This design was run with a modified .lib file in place of the original IHP SG13G2 PDK's. Gate delays, capacitances and power were changed (see the excerpt below), so these are not the results of the original IHP SG13G2. The PDK's .lef, .gds and wire RC files are unchanged.

## config.mk

```make
export PLATFORM = ihp-sg13g2
export DESIGN_NAME = rate_counter_gen
export DESIGN_NICKNAME = d
export VERILOG_FILES = /design/src/rtl/rate_counter_pkg.sv /design/src/rtl/rate_divider_n.sv /design/src/rtl/rate_counter_gen.sv
export SDC_FILE = /design/constraint.sdc
export NUM_CORES = 1
export LEC_CHECK = 0
export BUFFER_PORTS_ARGS = -buffer_cell sg13g2_buf_2
export CAP_MARGIN = 20
export CORE_MARGIN = 30
export CORE_UTILIZATION = 40
export DETAILED_ROUTE_END_ITERATION = 8
export GPL_ROUTABILITY_DRIVEN = 0
export GPL_TIMING_DRIVEN = 0
export LIB_FILES = /design/modified/sg13g2_stdcell_typ_1p20V_25C.lib
export PLACE_DENSITY_LB_ADDON = 0.05
export SLEW_MARGIN = 5
export SYNTH_ARGS = -nofsm -noshare
export SYNTH_HDL_FRONTEND = slang
export SYNTH_HIERARCHICAL = 1
export SYNTH_SLANG_ARGS = --single-unit
```

## constraint.sdc

```tcl
create_clock -name ClockIn -period 1.8 [get_ports ClockIn]
set_input_delay 0.36 -clock ClockIn [delete_from_list [all_inputs] [get_ports ClockIn]]
set_output_delay 0.36 -clock ClockIn [all_outputs]
set_load 0.01 [all_outputs]
```

## src/rtl/rate_counter_pkg.sv

```systemverilog
// Shared rate-select encodings and default divisor reload values for the rate counter.
package rate_counter_pkg;
  typedef enum logic [1:0] {
    SPD_FULL = 2'b00,
    SPD_1    = 2'b01,
    SPD_2    = 2'b10,
    SPD_3    = 2'b11
  } speed_e;

  localparam int DEF_DIV1 = 499;
  localparam int DEF_DIV2 = 999;
  localparam int DEF_DIV3 = 1999;
endpackage

```

## src/rtl/rate_divider_n.sv

```systemverilog
// Reloadable down-counter; Tick fires while the count sits at zero and nothing blocks it.
module rate_divider_n #(
  parameter int DIV_W = 11
) (
  input  logic             ClockIn,
  input  logic             Reset,
  input  logic             Pause,
  input  logic             Reload,
  input  logic [DIV_W-1:0] D,
  output logic             Tick
);
  logic [DIV_W-1:0] DivCount;

  assign Tick = (DivCount == '0) & ~Pause & ~Reload & ~Reset;

  // D is only sampled on a reload, so a Speed change mid-countdown waits for zero.
  always_ff @(posedge ClockIn or posedge Reset) begin
    if (Reset)                 DivCount <= '0;
    else if (Reload)           DivCount <= D;
    else if (!Pause) begin
      if (DivCount == '0)      DivCount <= D;
      else                     DivCount <= DivCount - 1'b1;
    end
  end
endmodule

```

## src/rtl/rate_counter_gen.sv

```systemverilog
// Modulo-(CNT_MAX+1) up/down counter stepped by a selectable-rate divider tick.
module rate_counter_gen
  import rate_counter_pkg::*;
#(
  parameter int DIV_W   = 11,
  parameter int CNT_W   = 4,
  parameter int CNT_MAX = 15,
  parameter int DIV1    = DEF_DIV1,
  parameter int DIV2    = DEF_DIV2,
  parameter int DIV3    = DEF_DIV3
) (
  input  logic             ClockIn,
  input  logic             Reset,
  input  logic [1:0]       Speed,
  input  logic             Down,
  input  logic             Pause,
  input  logic             Load,
  input  logic [CNT_W-1:0] LoadValue,
  output logic [CNT_W-1:0] CounterValue,
  output logic             Tick,
  output logic             Wrap
);
  localparam logic [CNT_W-1:0] CntMax = CNT_W'(CNT_MAX);

  logic [DIV_W-1:0] divD;

  always_comb begin
    divD = '0;
    case (speed_e'(Speed))
      SPD_FULL: divD = '0;
      SPD_1:    divD = DIV_W'(DIV1);
      SPD_2:    divD = DIV_W'(DIV2);
      SPD_3:    divD = DIV_W'(DIV3);
      default:  divD = '0;
    endcase
  end

  rate_divider_n #(.DIV_W(DIV_W)) uDiv (
    .ClockIn (ClockIn),
    .Reset   (Reset),
    .Pause   (Pause),
    .Reload  (Load),
    .D       (divD),
    .Tick    (Tick)
  );

  // Tick already excludes Pause and Load, so the else branch covers both holds.
  always_ff @(posedge ClockIn or posedge Reset) begin
    if (Reset) begin
      CounterValue <= '0;
      Wrap         <= 1'b0;
    end else if (Load) begin
      CounterValue <= (LoadValue > CntMax) ? CntMax : LoadValue;
      Wrap         <= 1'b0;
    end else if (Tick) begin
      if (Down) begin
        if (CounterValue == '0) begin
          CounterValue <= CntMax;
          Wrap         <= 1'b1;
        end else begin
          CounterValue <= CounterValue - 1'b1;
          Wrap         <= 1'b0;
        end
      end else begin
        if (CounterValue == CntMax) begin
          CounterValue <= '0;
          Wrap         <= 1'b1;
        end else begin
          CounterValue <= CounterValue + 1'b1;
          Wrap         <= 1'b0;
        end
      end
    end else begin
      Wrap <= 1'b0;
    end
  end
endmodule
```

## ihp-sg13g2_excerpts/config.mk

```make
# Some lines of ihp-sg13g2/config.mk
# A value set with ?= is a default, which the design's own settings replace.
export DONT_USE_CELLS += \
sg13g2_lgcp_1 \
sg13g2_sighold \
sg13g2_slgcp_1 \
sg13g2_dfrbp_2
export CORE_MARGIN ?= 17.5
export PLACE_DENSITY ?= 0.65
export MIN_ROUTING_LAYER    ?= Metal2
export MAX_ROUTING_LAYER    ?= Metal5
```

## ihp-sg13g2_excerpts/tech.lef

```lef
# Some lines of ihp-sg13g2/lef/sg13g2_tech.lef
LAYER Metal2
  TYPE ROUTING ;
  DIRECTION VERTICAL ;
  PITCH 0.48 ;
  WIDTH 0.20 ;
END Metal2
LAYER Metal3
  TYPE ROUTING ;
  DIRECTION HORIZONTAL ;
  PITCH 0.42 ;
  WIDTH 0.20 ;
END Metal3
LAYER Metal4
  TYPE ROUTING ;
  DIRECTION VERTICAL ;
  PITCH 0.48 ;
  WIDTH 0.20 ;
END Metal4
LAYER Metal5
  TYPE ROUTING ;
  DIRECTION HORIZONTAL ;
  PITCH 0.42 ;
  WIDTH 0.20 ;
END Metal5
# Some lines of ihp-sg13g2/lef/sg13g2_stdcell.lef
SITE CoreSite
  CLASS CORE ;
  SIZE 0.48 BY 3.78 ;
END CoreSite
```

## ihp-sg13g2_excerpts/setRC.tcl

```tcl
# Some lines of ihp-sg13g2/setRC.tcl
# kohm/um and pF/um, for estimates until the routed wires are extracted.
set_layer_rc -layer Metal2 -resistance 2.53519E-03 -capacitance 1.69121E-04
set_layer_rc -layer Metal3 -resistance 1.54329E-03 -capacitance 1.82832E-04
set_layer_rc -layer Metal4 -resistance 6.31424E-04 -capacitance 1.66454E-04
set_layer_rc -layer Metal5 -resistance 6.84051E-04 -capacitance 8.57431E-05
set_wire_rc -signal -resistance 2.07259E-03 -capacitance 1.73072E-04
set_wire_rc -clock -resistance 2.48603E-03 -capacitance 1.44812E-04
```

## ihp-sg13g2_excerpts/modified/cells.lib

```liberty
/* modified .lib (not the original values) */
/* Excerpt of the modified library that the flow read. Cells: for some kinds of gate, the type with
   the most instances after synthesis (run 1). Some cells of the worst setup path after synthesis
   (run 1) are included. Some of that path's arcs have their delay table, with only the index points
   near the path's slews and loads. Where several tables fit an arc's edges, the slowest sets its
   delay; tables that set no delay on this path are left out. The other tables are samples, cut to
   their first index points. Other cells, attributes and tables are omitted. */
/* /design/modified/sg13g2_stdcell_typ_1p20V_25C.lib (modified) */
library (sg13g2_stdcell_typ_1p20V_25C) {
  delay_model : table_lookup;
  capacitive_load_unit (1,pf);
  leakage_power_unit : "1pW";
  time_unit : "1ns";
  voltage_unit : "1V";
  input_threshold_pct_fall : 50;
  input_threshold_pct_rise : 50;
  nom_voltage : 1.2;
  output_threshold_pct_fall : 50;
  output_threshold_pct_rise : 50;
  slew_lower_threshold_pct_fall : 20;
  slew_lower_threshold_pct_rise : 20;
  slew_upper_threshold_pct_fall : 80;
  slew_upper_threshold_pct_rise : 80;
  power_lut_template (POWER_7x7ds1) {
    variable_1 : input_transition_time;
    variable_2 : total_output_net_capacitance;
  }
  lu_table_template (TIMING_DELAY_7x7ds1) {
    variable_1 : input_net_transition;
    variable_2 : total_output_net_capacitance;
  }
  power_lut_template (passive_POWER_7x1ds1) {
    variable_1 : input_transition_time;
  }
  cell (sg13g2_a22oi_1) {
    area : 10.8486;
    cell_leakage_power : 119.424;
    pin (Y) {
      direction : "output";
      function : "!((A1*A2)+(B1*B2))";
      timing () {
        related_pin : "A2";
        timing_sense : negative_unate;
        timing_type : combinational;
        when : "(A1 * B1)";
        cell_fall (TIMING_DELAY_7x7ds1) {
          index_1 ("0.0186, 0.0966");
          index_2 ("0.001, 0.0234");
          values ( \
            "0.0478985, 0.141918", \
            "0.0777854, 0.178877" \
          );
        }
      }
    }
    pin (A1) {
      direction : "input";
      capacitance : 0.00254496;
    }
    pin (A2) {
      direction : "input";
      capacitance : 0.00253847;
    }
    pin (B1) {
      direction : "input";
      capacitance : 0.00249105;
    }
    pin (B2) {
      direction : "input";
      capacitance : 0.00247262;
    }
  }
  cell (sg13g2_and2_1) {
    area : 9.072;
    cell_leakage_power : 88.0704;
    pin (X) {
      direction : "output";
      function : "(A*B)";
      timing () {
        related_pin : "A";
        timing_sense : positive_unate;
        timing_type : combinational;
        cell_rise (TIMING_DELAY_7x7ds1) {
          index_1 ("0.0186, 0.0966, 0.174");
          index_2 ("0.001, 0.0234");
          values ( \
            "0.0808829, 0.1648", \
            "0.120154, 0.205259", \
            "0.145925, 0.232038" \
          );
        }
      }
    }
    pin (A) {
      direction : "input";
      capacitance : 0.00193235;
    }
    pin (B) {
      direction : "input";
      capacitance : 0.00192745;
    }
  }
  cell (sg13g2_buf_1) {
    area : 7.2576;
    cell_leakage_power : 80.5314;
    pin (X) {
      direction : "output";
      function : "A";
      timing () {
        related_pin : "A";
        timing_sense : positive_unate;
        timing_type : combinational;
        cell_rise (TIMING_DELAY_7x7ds1) {
          index_1 ("0.0186, 0.0966, 0.174");
          index_2 ("0.001, 0.0234, 0.039");
          values ( \
            "0.0869766, 0.201801, 0.278059", \
            "0.145205, 0.261149, 0.337531", \
            "0.181629, 0.298863, 0.3751" \
          );
        }
      }
    }
    pin (A) {
      direction : "input";
      capacitance : 0.00176544;
    }
  }
  cell (sg13g2_dfrbpq_1) {
    area : 48.9888;
    cell_leakage_power : 403.308;
    pin (Q) {
      direction : "output";
      function : "IQ";
      timing () {
        related_pin : "CLK";
        timing_sense : non_unate;
        timing_type : rising_edge;
        cell_rise (TIMING_DELAY_7x7ds1) {
          index_1 ("0.0186, 0.0966, 0.174");
          index_2 ("0.001, 0.0234");
          values ( \
            "0.184448, 0.261436", \
            "0.228782, 0.306448", \
            "0.259071, 0.336595" \
          );
        }
      }
    }
    pin (CLK) {
      direction : "input";
      capacitance : 0.00188338;
      internal_power () {
        rise_power (passive_POWER_7x1ds1) {
          index_1 ("0.0186, 0.0966");
          values ( \
            "0.0112677, 0.0108737" \
          );
        }
      }
    }
    pin (D) {
      direction : "input";
      capacitance : 0.000965342;
    }
    pin (RESET_B) {
      direction : "input";
      capacitance : 0.00345893;
    }
    ff (IQ,IQN) {
      clear : "RESET_B'";
      clocked_on : "CLK";
      next_state : "D";
    }
  }
  cell (sg13g2_inv_1) {
    area : 5.4432;
    cell_leakage_power : 44.7323;
    pin (Y) {
      direction : "output";
      function : "!(A)";
      timing () {
        related_pin : "A";
        timing_sense : negative_unate;
        timing_type : combinational;
        cell_rise (TIMING_DELAY_7x7ds1) {
          index_1 ("0.0186, 0.0966, 0.174");
          index_2 ("0.001, 0.0234, 0.039");
          values ( \
            "0.0201534, 0.083199, 0.125574", \
            "0.0390367, 0.124831, 0.168895", \
            "0.0484701, 0.157809, 0.207012" \
          );
        }
      }
    }
    pin (A) {
      direction : "input";
      capacitance : 0.00240866;
    }
  }
  cell (sg13g2_mux2_1) {
    area : 18.144;
    cell_leakage_power : 268.51;
    pin (X) {
      direction : "output";
      function : "(!S*A0)+(S*A1)";
      timing () {
        related_pin : "A0";
        timing_sense : positive_unate;
        timing_type : combinational;
        cell_fall (TIMING_DELAY_7x7ds1) {
          index_1 ("0.0186, 0.0966");
          index_2 ("0.001, 0.0234");
          values ( \
            "0.149666, 0.264289", \
            "0.198326, 0.314628" \
          );
        }
      }
    }
    pin (A0) {
      direction : "input";
      capacitance : 0.00250249;
    }
    pin (A1) {
      direction : "input";
      capacitance : 0.00259615;
    }
    pin (S) {
      direction : "input";
      capacitance : 0.00454528;
    }
  }
  cell (sg13g2_nand2_1) {
    area : 7.2576;
    cell_leakage_power : 63.3716;
    pin (Y) {
      direction : "output";
      function : "!(A*B)";
    }
    pin (A) {
      direction : "input";
      capacitance : 0.00297251;
    }
    pin (B) {
      direction : "input";
      capacitance : 0.00306746;
    }
  }
  cell (sg13g2_nand2b_1) {
    area : 9.072;
    pin (Y) {
      direction : "output";
      function : "!(!A_N*B)";
      timing () {
        related_pin : "B";
        timing_sense : negative_unate;
        timing_type : combinational;
        cell_fall (TIMING_DELAY_7x7ds1) {
          index_1 ("0.174, 0.3294");
          index_2 ("0.001, 0.0234");
          values ( \
            "0.0950366, 0.250527", \
            "0.118449, 0.31471" \
          );
        }
      }
    }
    pin (A_N) {
      direction : "input";
      capacitance : 0.00230945;
    }
    pin (B) {
      direction : "input";
      capacitance : 0.00311613;
    }
  }
  cell (sg13g2_nor2b_1) {
    area : 9.072;
    pin (Y) {
      direction : "output";
      function : "!(A+!B_N)";
      timing () {
        related_pin : "B_N";
        timing_sense : positive_unate;
        timing_type : combinational;
        cell_rise (TIMING_DELAY_7x7ds1) {
          index_1 ("0.174, 0.3294, 0.6408, 1.263");
          index_2 ("0.001, 0.0234");
          values ( \
            "0.138418, 0.282011", \
            "0.171849, 0.31631", \
            "0.217649, 0.365511", \
            "0.28082, 0.435365" \
          );
        }
      }
    }
    pin (A) {
      direction : "input";
      capacitance : 0.00271884;
    }
    pin (B_N) {
      direction : "input";
      capacitance : 0.00210731;
    }
  }
  cell (sg13g2_nor3_1) {
    area : 9.072;
    cell_leakage_power : 100.789;
    pin (Y) {
      direction : "output";
      function : "!(A+B+C)";
      internal_power () {
        related_pin : "C";
        rise_power (POWER_7x7ds1) {
          index_1 ("0.0186, 0.0966");
          index_2 ("0.001, 0.0234, 0.039");
          values ( \
            "0.00263731, 0.00292742, 0.0029217", \
            "0.00251746, 0.00273695, 0.00275034" \
          );
        }
      }
    }
    pin (A) {
      direction : "input";
      capacitance : 0.00280021;
    }
    pin (B) {
      direction : "input";
      capacitance : 0.0028107;
    }
    pin (C) {
      direction : "input";
      capacitance : 0.00269585;
    }
  }
  cell (sg13g2_nor4_1) {
    area : 10.8864;
    pin (Y) {
      direction : "output";
      function : "!(A+B+C+D)";
      timing () {
        related_pin : "C";
        timing_sense : negative_unate;
        timing_type : combinational;
        cell_rise (TIMING_DELAY_7x7ds1) {
          index_1 ("0.0966, 0.174, 0.3294");
          index_2 ("0.0234, 0.039");
          values ( \
            "0.425522, 0.626024", \
            "0.452206, 0.652864", \
            "0.506025, 0.708674" \
          );
        }
      }
      timing () {
        related_pin : "D";
        timing_sense : negative_unate;
        timing_type : combinational;
        cell_rise (TIMING_DELAY_7x7ds1) {
          index_1 ("0.0186, 0.0966");
          index_2 ("0.001, 0.0234, 0.039");
          values ( \
            "0.0776978, 0.371346, 0.57126", \
            "0.104357, 0.399114, 0.599963" \
          );
        }
      }
    }
    pin (A) {
      direction : "input";
      capacitance : 0.00277768;
    }
    pin (B) {
      direction : "input";
      capacitance : 0.00279279;
    }
    pin (C) {
      direction : "input";
      capacitance : 0.00276427;
    }
    pin (D) {
      direction : "input";
      capacitance : 0.00263431;
    }
  }
  cell (sg13g2_o21ai_1) {
    area : 9.072;
    cell_leakage_power : 84.8488;
    pin (Y) {
      direction : "output";
      function : "!((A1+A2)*B1)";
      timing () {
        related_pin : "A1";
        timing_sense : negative_unate;
        timing_type : combinational;
        cell_rise (TIMING_DELAY_7x7ds1) {
          index_1 ("0.0186, 0.0966");
          index_2 ("0.001, 0.0234");
          values ( \
            "0.122988, 0.411474", \
            "0.175441, 0.471099" \
          );
        }
      }
    }
    pin (A1) {
      direction : "input";
      capacitance : 0.00236009;
    }
    pin (A2) {
      direction : "input";
      capacitance : 0.00233842;
    }
    pin (B1) {
      direction : "input";
      capacitance : 0.00224674;
    }
  }
  cell (sg13g2_or4_1) {
    area : 14.5152;
    cell_leakage_power : 109.216;
    pin (X) {
      direction : "output";
      function : "(A+B+C+D)";
      timing () {
        related_pin : "A";
        timing_sense : positive_unate;
        timing_type : combinational;
        cell_rise (TIMING_DELAY_7x7ds1) {
          index_1 ("0.0186, 0.0966");
          index_2 ("0.001, 0.0234");
          values ( \
            "0.0722785, 0.146794", \
            "0.118374, 0.192726" \
          );
        }
      }
    }
    pin (A) {
      direction : "input";
      capacitance : 0.00261373;
    }
    pin (B) {
      direction : "input";
      capacitance : 0.00252212;
    }
    pin (C) {
      direction : "input";
      capacitance : 0.00248903;
    }
    pin (D) {
      direction : "input";
      capacitance : 0.00240611;
    }
  }
  cell (sg13g2_xnor2_1) {
    area : 14.5152;
    cell_leakage_power : 151.918;
    pin (Y) {
      direction : "output";
      function : "!(A^B)";
      timing () {
        related_pin : "B";
        timing_sense : positive_unate;
        timing_type : combinational;
        when : "A";
        cell_fall (TIMING_DELAY_7x7ds1) {
          index_1 ("0.0186, 0.0966, 0.174");
          index_2 ("0.001, 0.0234, 0.039");
          values ( \
            "0.10719, 0.243153, 0.33795", \
            "0.154897, 0.294455, 0.38958", \
            "0.185875, 0.327156, 0.422248" \
          );
        }
      }
      internal_power () {
        related_pin : "B";
        rise_power (POWER_7x7ds1) {
          index_1 ("0.0186, 0.0966, 0.174");
          index_2 ("0.001, 0.0234, 0.039");
          values ( \
            "0.00779557, 0.00776317, 0.00758631", \
            "0.00746512, 0.00761962, 0.00758207", \
            "0.00747059, 0.00763328, 0.00757939" \
          );
        }
      }
    }
    pin (A) {
      direction : "input";
      capacitance : 0.00483474;
    }
    pin (B) {
      direction : "input";
      capacitance : 0.00437595;
    }
  }
}
```

Results with the modified .lib:
### Cells and area after synthesis (run 1), for the excerpt's cell types

Instances and area:

| cell type | count | area of all instances (um2) |
|---|---|---|
| dfrbpq_1 | 16 | 783.8 |
| inv_1 | 12 | 65.3 |
| nor3_1 | 10 | 90.7 |
| nand2_1 | 9 | 65.3 |
| xnor2_1 | 7 | 101.6 |
| a22oi_1 | 6 | 65.1 |
| o21ai_1 | 6 | 54.4 |
| nor4_1 | 4 | 43.5 |
| and2_1 | 4 | 36.3 |
| nor2b_1 | 4 | 36.3 |
| or4_1 | 3 | 43.5 |
| nand2b_1 | 2 | 18.1 |
| buf_1 | 2 | 14.5 |
| mux2_1 | 1 | 18.1 |
| other types (13) | 35 | 375.6 |
| total | 121 | 1,812.4 |

### Slew, load and delay along the worst setup path after synthesis (run 1)

Ideal clock, no wire load.

| start of the path | value |
|---|---|
| path type | in2reg |
| arrival at the input port | 0.3600 ns |

Arc by arc:

| cell type | timing arc | edge in and out | input slew (ns) | load capacitance (pF) | cell delay (ns) |
|---|---|---|---|---|---|
| nor4_1 | D to Y | fall to rise | 0.0000 | 0.0076 | 0.1582 |
| nand2b_1 | B to Y | rise to fall | 0.2066 | 0.0078 | 0.1499 |
| nor4_1 | C to Y | fall to rise | 0.1003 | 0.0242 | 0.4369 |
| nor2b_1 | B_N to Y | rise to rise | 0.4964 | 0.0026 | 0.2067 |
| a22oi_1 | A2 to Y | rise to fall | 0.0637 | 0.0044 | 0.0799 |
| xnor2_1 | B to Y | fall to fall | 0.0593 | 0.0025 | 0.1411 |
| mux2_1 | A0 to X | fall to fall | 0.0641 | 0.0010 | 0.1779 |

| at the end point | value |
|---|---|
| arrival time | 1.7106 ns |
| required time | 1.6497 ns |
| setup slack | -0.0609 ns |

Results with the modified .lib:
==> results of run 1 <==
## timing repair
| action | CTS | global route |
|---|---|---|
| gates resized for setup | 3 | 4 |
| pin swaps | 3 | 3 |
| setup buffers | 10 | 7 |
| endpoints found under the setup margin | 2 | 4 |
| hold endpoints to repair | 0 | 0 |
## flip-flops by register name, indices dropped and copies added, names as in the netlist
name	count
CounterValue	4
Wrap	1
uDiv/DivCount	11
## report_power, final
part	total (mW)	internal, mW	switching, mW
sequential	0.537	0.514	0.0233
clock	0.117	0.0517	0.0654
combinational	0.0881	0.0421	0.0460
total	0.742	0.607	0.135
## worst paths after layout
| path | startpoint | endpoint | slack, ns |
|---|---|---|---|
| worst max-delay path | Load | Tick | 0.06 |
| worst min-delay path | LoadValue[1] | CounterValue[1]$_DFFE_PP0P_ | 0.26 |
| worst max register to register | uDiv/DivCount[2]$_DFFE_PP0P_ | CounterValue[2]$_DFFE_PP0P_ | 0.09 |
| worst min register to register | CounterValue[3]$_DFFE_PP0P_ | Wrap$_DFF_PP0_ | 0.41 |
| max in group asynchronous | Reset | uDiv/DivCount[8]$_DFFE_PP0P_ | 0.94 |
| min in group asynchronous | Reset | uDiv/DivCount[4]$_DFFE_PP0P_ | 0.37 |
## cells by family after synthesis
kind of cell	synth area share, %
buffers and inverters	5.71
DFF	43.2
muxes	1.00
AOI/OAI and AO/OA	14.9
xor gates and xnor gates	7.21
and+or+nand+nor	27.9
## worst max-delay path: cells and delay by family
family	cells	cell delay, ns
buffers and inverters	4	0.80
AND/OR/NAND/NOR	1	0.22
## layer usage
metal / up-vias / wire length, um / global-route usage [%]
Metal5: - / 0 / 0
Metal4: 0 / 71 / 0
Metal3: 22 / 1580 / 5.03
Metal2: 417 / 2080 / 8.07
Metal1: 518 / - / -
## through the flow
stage	power, mW	area (um2)	hold slack [ns]	setup TNS (ns)
after global placement	0.622	1970	0.381	-0.415
after CTS	0.741	2140	0.255	0
after detailed placement	0.625	2000	0.381	-0.692
final	0.742	2190	0.264	0
after floorplan	0.588	1820	0.338	0
after global routing	0.772	2190	0.247	-0.0501
## cells in the final DEF (no fill, tap or decap), types with 2 or more instances in the layout
| cell type | n |
|---|---|
| a21o_1 | 3 |
| a21oi_1 | 6 |
| a221oi_1 | 4 |
| a22oi_1 | 6 |
| and2_1 | 4 |
| buf_1 | 20 |
| buf_2 | 24 |
| dfrbpq_1 | 13 |
| dfrbpq_2 | 3 |
| inv_1 | 12 |
| nand2_1 | 9 |
| nand2b_1 | 2 |
| nand3_1 | 3 |
| nor2_1 | 9 |
| nor2b_1 | 4 |
| nor2b_2 | 2 |
| nor3_1 | 9 |
| nor4_1 | 2 |
| nor4_2 | 3 |
| o21ai_1 | 6 |
| or4_1 | 3 |
| xnor2_1 | 7 |
| xor2_1 | 2 |
## final cells by class
| cell class | count | area share, % |
|---|---|---|
| Multi-Input combinational cell | 89 | 43.7 |
| Sequential cell | 16 | 36.1 |
| Timing Repair Buffer | 36 | 13.4 |
| Inverter | 12 | 2.99 |
| Clock buffer | 5 | 2.07 |
| Buffer | 4 | 1.74 |
==> flow_summary.ini, run 1 <==
[critical_path]
start_kind = primary input
critPathMaxFanout = 8
max_stage_delay_ns = 0.28
crit_slowest_cell = buf_1
crit_type = primary input to output port
cp-end-kind = output port
crit_path_cell_trace = buf_2 -> buf_1 -> buf_1 -> nor4_2 -> buf_2
worstPathArrival_ns = 1.38
r2r_cells = 8
cp_data_required_time_ns = 1.44

[logic_synthesis]
ys_seq_area_share_pct = 43.2
netlist.top_cell.by_area = dfrbpq_1
syn_nets = 132
synth.area.top_cells = dfrbpq_1 (43%), xnor2_1 (5.6%), nor3_1 (5.0%)
ys.flop_type = dfrbpq_1
synth_top_area_share_pct = 43.2
syn_area_um2 = 1810
yosysWarnings = 4
synth_most_common_cell = dfrbpq_1
synth.distinct_cells = 27
ys_seq_elements = 16
ys_top_cells_by_count = dfrbpq_1 (16), inv_1 (12), nor3_1 (10), nand2_1 (9), nor2_1 (9)
synthCells = 121
postSynthAreaPerCell_um2 = 15.0

[floorplan]
dieArea_um2 = 16200
core_um2 = 4290
die_w_um = 127
tapCellCount = 0
rows = 17
initial_core_util_pct = 42.3
ios = 17
die_h_um = 127

[global_route]
antenna_found_initial = 0
grt_max_degree = 9
grt_usage_pct = 3.19
grt_pass1_wl_um = 5500
overflow = 0
grt_pass1_vias = 912

[placed_design]
pre_cts_ws_ns = -0.258
dp_hpwl_um = 2730
io_buffers = 16
placedCellCount = 141

[sta]
tightest_slew_ns = 0.341
finClkSkew_ns = 0.00473
rsz0062_at_grt = true
drv_fanout = 0
hold_viol = 0
period_minus_slack_ns = 1.74
layout_setup_ws_ns = 0.0584
relSlewSlack_pct = 86.4
finalSetupViolations = 0
timing_max_transition_violations_final = 0
post-route-period-util_pct = 96.8
fmaxAchievable_ghz = 0.574

[finish]
fin_cells = 162
antenna_cells = 0
multi_input_area_um2 = 954
fin_nets = 175
seqCellArea_um2 = 789
syn_to_final_growth_pct = 20.6
fin_util_pct = 51.0
fill_cells = 265
drive_gt1_share_pct = 21.0

[detailed_routing]
drcViolationCount = 0
post_drt_wl_per_cell_um = 23.0
dr.pass1.iters = 4
vias = 957
drt_iter0_drc = 76
antenna_left = 0
finalWirelength_um = 3730
routed_via_density = 5.91

[hold_path]
min_path_cells = 3
hold_class = primary input to register

[cts]
cts_hold_buf = 0
cts.clk_slew.worst_paths_ns = 0.07
cts_tree = done
cts-root-buf = buf_2
cts_buffer_depth = 2
clk_latency_ns = 0.35
numCtsBuffers = 5
clock_sinks = 16
h-tree-depth = 2

[power_and_ir_drop]
p_leak_nw = 102
ir_drop_mv = 1.38
powerDensity_nw_per_um2 = 339

[outcome]
status = finished clean

[run]
cap_viol_max_count = 0
Power figures use the tool's default switching activity.
==> run 2, diff against run 1 <==
--- a/config.mk
+++ b/config.mk
@@ -16,2 +16,3 @@
 export PLACE_DENSITY_LB_ADDON = 0.05
+export REMOVE_ABC_BUFFERS = 1
 export SLEW_MARGIN = 5
--- a/constraint.sdc
+++ b/constraint.sdc
@@ -3,2 +3,2 @@
 set_output_delay 0.36 -clock ClockIn [all_outputs]
-set_load 0.01 [all_outputs]
+set_load 0.1 [all_outputs]
Results with the modified .lib:
==> run 2 against run 1 <==
Net effect:
- sequential power about the same
- critical path depth shrank 1
- final area up 0.41%
- via count is 4.9% higher
- clock-buffer cell count unchanged
- global-route usage is 0.27 points higher
- sequential share of layout area grew 0.18 points
- first-iteration DRC count increased by 14%
==> flow_summary.ini, run 2 (same netlist as run 1, synthesis figures left out) <==
[detailed_routing]
post_drt_wl_per_cell_um = 24.4
dr.pass1.iters = 4
antenna_left = 0
finalWirelength_um = 3910
routed_via_density = 6.28
drt_iter0_drc = 87
vias = 1004
drcViolationCount = 0

[sta]
tightest_slew_ns = 0.386
timing_max_transition_violations_final = 0
period_minus_slack_ns = 1.78
finalSetupViolations = 0
post-route-period-util_pct = 99.1
rsz0062_at_grt = true
finClkSkew_ns = 0.0114
hold_viol = 0
final.setup.tns_ns = 0
drv_fanout = 0
relSlewSlack_pct = 84.6
fmaxAchievable_ghz = 0.561
hold_ws_ns = 0.282

[global_route]
grt_pass1_vias = 956
grt_pass1_wl_um = 6060
grt_max_degree = 9
antenna_found_initial = 0
grt_usage_pct = 3.46
overflow = 0

[finish]
regMostFlops = uDiv/DivCount
fin_cells = 160
drive_gt1_share_pct = 25.0
multi_input_area_um2 = 962
largest_register_ffs = 11
seqCellArea_um2 = 797
fin_area_um2 = 2200
fin_nets = 173
top_regs = uDiv/DivCount (11), CounterValue (4), Wrap (1)
fill_cells = 259
layout_commonest_cell = buf_2
antenna_cells = 0
syn_to_final_growth_pct = 21.1
final_cell_mix = buf_2 (23), buf_1 (19), inv_1 (11)

[critical_path]
cpMostUsedCell = nor4_2
crit_path_cell_trace = nor4_2 -> nand2b_1 -> nor4_2 -> buf_8
crit_type = register to output port
reg2reg_slack_ns = 0.02
crit_slowest_cell = buf_8
crit_buf_inv = 1
cp_data_required_time_ns = 1.44
crit_cells = 4
start_kind = register
r2r_cells = 8
timing.rr.start = uDiv/DivCount[2]$_DFFE_PP0P_
worstPathArrival_ns = 1.42
r2r-end = CounterValue[2]$_DFFE_PP0P_
cp_top_family = simple AND/OR/NAND/NOR gates
max_stage_delay_ns = 0.28
critPathMaxFanout = 3
cp-end-kind = output port

[cts]
cts.clk_slew.worst_paths_ns = 0.08
cts-root-buf = buf_2
h-tree-depth = 2
clk_latency_ns = 0.34
numCtsBuffers = 5
clock_sinks = 16
cts_tree = done
cts_buffer_depth = 2

[placed_design]
placed_cell_area_um2 = 1960
io_buffers = 16
placedCellCount = 139
dp_hpwl_um = 2840

[floorplan]
dieArea_um2 = 16200
rows = 17
die_h_um = 127
core_um2 = 4290
die_w_um = 127
ios = 17
initial_core_util_pct = 42.3
tapCellCount = 0

[power_and_ir_drop]
total_power_mw = 0.776
powerDensity_nw_per_um2 = 353
p_leak_nw = 103
ir_drop_mv = 2.68

[hold_path]
min_to = CounterValue[0]$_DFFE_PP0P_
hold_class = primary input to register
min_path_cells = 3
hold_start = LoadValue[0]

[run]
cap_viol_max_count = 0

[outcome]
status = finished clean
==> run 2: worst reg2reg max path: stages, from the launching register on <==
cell and delay (ns):
dfrbpq_2 0.25, nor4_2 0.19, nand2b_1 0.16, nor4_2 0.20, buf_2 0.26, nor2b_2 0.14, a22oi_1 0.08, xnor2_1 0.15
mux2_1 0.20
==> run 2: routing by layer <==
| layer | wire [um] | vias up | global-route usage, % |
|---|---|---|---|
| Metal5 | 0 | - | 0 |
| Metal3 | 1520 | 32 | 4.81 |
| Metal2 | 2270 | 457 | 9.59 |
| Metal4 | 118 | 0 | 0 |
| Metal1 | - | 515 | - |
==> run 2: final cells by class <==
| type | instances | area share (%) |
|---|---|---|
| repair buffers | 38 | 14.8 |
| flip-flops and latches | 16 | 36.3 |
| inverters | 12 | 3.06 |
| multi-input cells | 89 | 43.8 |
| clock buffers | 5 | 2.07 |
==> run 2: how the worst max path moves through the flow <==
stage                                             from                          end  slack (ns)
after floorplan                                  Pause  CounterValue[2]$_DFFE_PP0P_       -1.42
after global placement                           Pause                         Tick       -0.57
after detailed placement                         Pause                         Tick       -0.57
after CTS                 uDiv/DivCount[9]$_DFFE_PP0P_                         Tick       -0.02
after global routing      uDiv/DivCount[2]$_DFFE_PP0P_                         Tick       -0.12
final                     uDiv/DivCount[2]$_DFFE_PP0P_                         Tick        0.02
==> run 2: metrics by stage <==
| step | util, % | setup WS, ns |
|---|---|---|
| 6_report | 51.2 | 0.0170 |
| 5_1_grt | 51.2 | -0.115 |
| 4_1_cts | 50.9 | -0.0201 |
| 3_5_place_dp | 45.8 | -0.568 |
| 3_3_place_gp | 44.8 | -0.569 |
| 2_1_floorplan | - | -1.42 |
==> run 2: report_power, final <==
part	switching, mW	internal (mW)
sequential	0.0226	0.516
combinational	0.0794	0.0419
clock	0.0641	0.0518
total	0.166	0.610
==> run 2: repair_timing <==
| action | in CTS | in global routing |
|---|---|---|
| setup buffers | 16 | 1 |
| gates resized for setup | 12 | 6 |
| setup endpoints to repair | 5 | 5 |
| pin swaps | 3 | 5 |
| hold buffers | 0 | 0 |
==> run 3, diff against run 2 <==
Settings changed: CAP_MARGIN 20 to not set, CTS_BUF_LIST set to sg13g2_buf_8.
Results with the modified .lib:
==> run 3 against run 2 <==
Net effect:
- combinational power decreased by 3%
- first-iteration DRC count increased by 9.2%
- register-to-register slack improved by 0.05 ns
- flip-flop and latch count unchanged
==> flow_summary.ini, run 3 (same netlist as run 1, synthesis figures left out) <==
[cts]
cts.clk_slew.worst_paths_ns = 0.04
cts_buffer_depth = 2
cts_tree = done
clk_latency_ns = 0.25
h-tree-depth = 2
cts-root-buf = buf_8
cts_hold_buf = 0
numCtsBuffers = 5
clock_sinks = 16

[placed_design]
io_buffers = 16
placed_cell_area_um2 = 1960
placedCellCount = 139
dp_hpwl_um = 2840

[power_and_ir_drop]
p_leak_nw = 103
powerDensity_nw_per_um2 = 416
ir_drop_mv = 2.21
total_power_mw = 0.933

[floorplan]
initial_core_util_pct = 42.3
rows = 17
ios = 17
core_um2 = 4290
dieArea_um2 = 16200
die_h_um = 127
die_w_um = 127
tapCellCount = 0

[sta]
relSlewSlack_pct = 84.6
rsz0062_at_grt = true
timing_max_transition_violations_final = 0
finClkSkew_ns = 0.00446
finalSetupViolations = 0
final.setup.tns_ns = 0
fmaxAchievable_ghz = 0.573
hold_ws_ns = 0.373
period_minus_slack_ns = 1.74
hold_viol = 0
post-route-period-util_pct = 96.9
tightest_slew_ns = 0.386
drv_fanout = 0

[detailed_routing]
dr.pass1.iters = 4
drt_iter0_drc = 95
vias = 968
highest_layer = Metal4
antenna_left = 0
wl_metal3_um = 1510
finalWirelength_um = 3860
wl_metal2_um = 2170
wl_metal4_um = 190
post_drt_wl_per_cell_um = 24.8
drcViolationCount = 0
routed_via_density = 6.21

[critical_path]
start_kind = primary input
reg2reg_slack_ns = 0.07
critPathMaxFanout = 7
cp_data_required_time_ns = 1.90
worstPathArrival_ns = 1.84
cp-end-kind = register
crit_type = primary input to register
r2r_cells = 8

[global_route]
grt_usage_pct = 3.34
overflow = 0
grt_max_degree = 9
antenna_found_initial = 0
grt_pass1_wl_um = 5890
grt_pass1_vias = 923

[finish]
antenna_cells = 0
top_regs = uDiv/DivCount (11), CounterValue (4), Wrap (1)
regMostFlops = uDiv/DivCount
fin_nets = 169
layout_commonest_cell = buf_1
final_cell_mix = buf_1 (17), buf_2 (15), inv_1 (12), dfrbpq_1 (10)
fin_area_um2 = 2240
largest_register_ffs = 11
fin_cells = 156
drive_gt1_share_pct = 23.7
syn_to_final_growth_pct = 23.6

[hold_path]
hold_class = register to register
min_path_cells = 2

[outcome]
status = finished clean

[run]
cap_viol_max_count = 0
==> run 3: cell types whose count changed in the layout (fill, tap and decap cells not counted) <==
cell      previous run  this run
nor2_1               8         7
inv_1               11        12
buf_1               19        17
dfrbpq_1             9        10
buf_8                1         6
dfrbpq_2             7         6
nor2_2               1         2
buf_2               23        15
inv_2                1         0
buf_4                0         1
==> run 3: repair_timing <==
action	4_1_cts	5_1_grt
setup buffers	7	5
pin swaps	3	5
endpoints found under the setup margin	5	4
gates resized for setup	6	10
==> run 3: final cells by class <==
| cell class | instances | area (um2) |
|---|---|---|
| Multi-Input combinational cell | 89 | 965 |
| Clock buffer | 5 | 118 |
| Inverter | 12 | 65.3 |
| Timing Repair Buffer | 34 | 298 |
| Sequential cell | 16 | 795 |
| Fill cell | 251 | 2050 |
==> run 3: final timing paths <==
check,from,to
worst max-delay path,Pause,CounterValue[2]$_DFFE_PP0P_
min in group asynchronous,Reset,CounterValue[0]$_DFFE_PP0P_
worst min-delay path,uDiv/DivCount[7]$_DFFE_PP0P_,uDiv/DivCount[7]$_DFFE_PP0P_
worst max register to register,uDiv/DivCount[2]$_DFFE_PP0P_,CounterValue[2]$_DFFE_PP0P_
max in group asynchronous,Reset,uDiv/DivCount[10]$_DFFE_PP0P_
worst min register to register,uDiv/DivCount[7]$_DFFE_PP0P_,uDiv/DivCount[7]$_DFFE_PP0P_
==> run 3: per-stage QoR <==
stage	utilization [%]	setup slack, ns
after floorplan	-	-1.42
after global placement	44.8	-0.569
final	52.3	0.0551
after CTS	50.8	0.0259
after global routing	52.3	-0.0638
after detailed placement	45.8	-0.568
==> run 3: critical path, cell delays in order <==
cell and delay (ns):
buf_4 0.14, nor4_2 0.21, nand2b_1 0.17, nor4_2 0.19
buf_1 0.22, nor2b_2 0.13, a22oi_1 0.08, xnor2_1 0.15
mux2_1 0.20
==> run 3: routing by layer <==
| layer | vias up | track usage, % |
|---|---|---|
| Metal1 | 508 | - |
| Metal2 | 426 | 9.13 |
| Metal3 | 34 | 4.72 |
| Metal4 | 0 | 0 |
| Metal5 | - | 0 |
==> run 3: power breakdown <==
group | switching (mW) | total, mW | internal (mW)
clock network | 0.0770 | 0.271 | 0.194
registers | 0.0252 | 0.545 | 0.519
logic | 0.0765 | 0.117 | 0.0406
total | 0.179 | 0.933 | 0.754
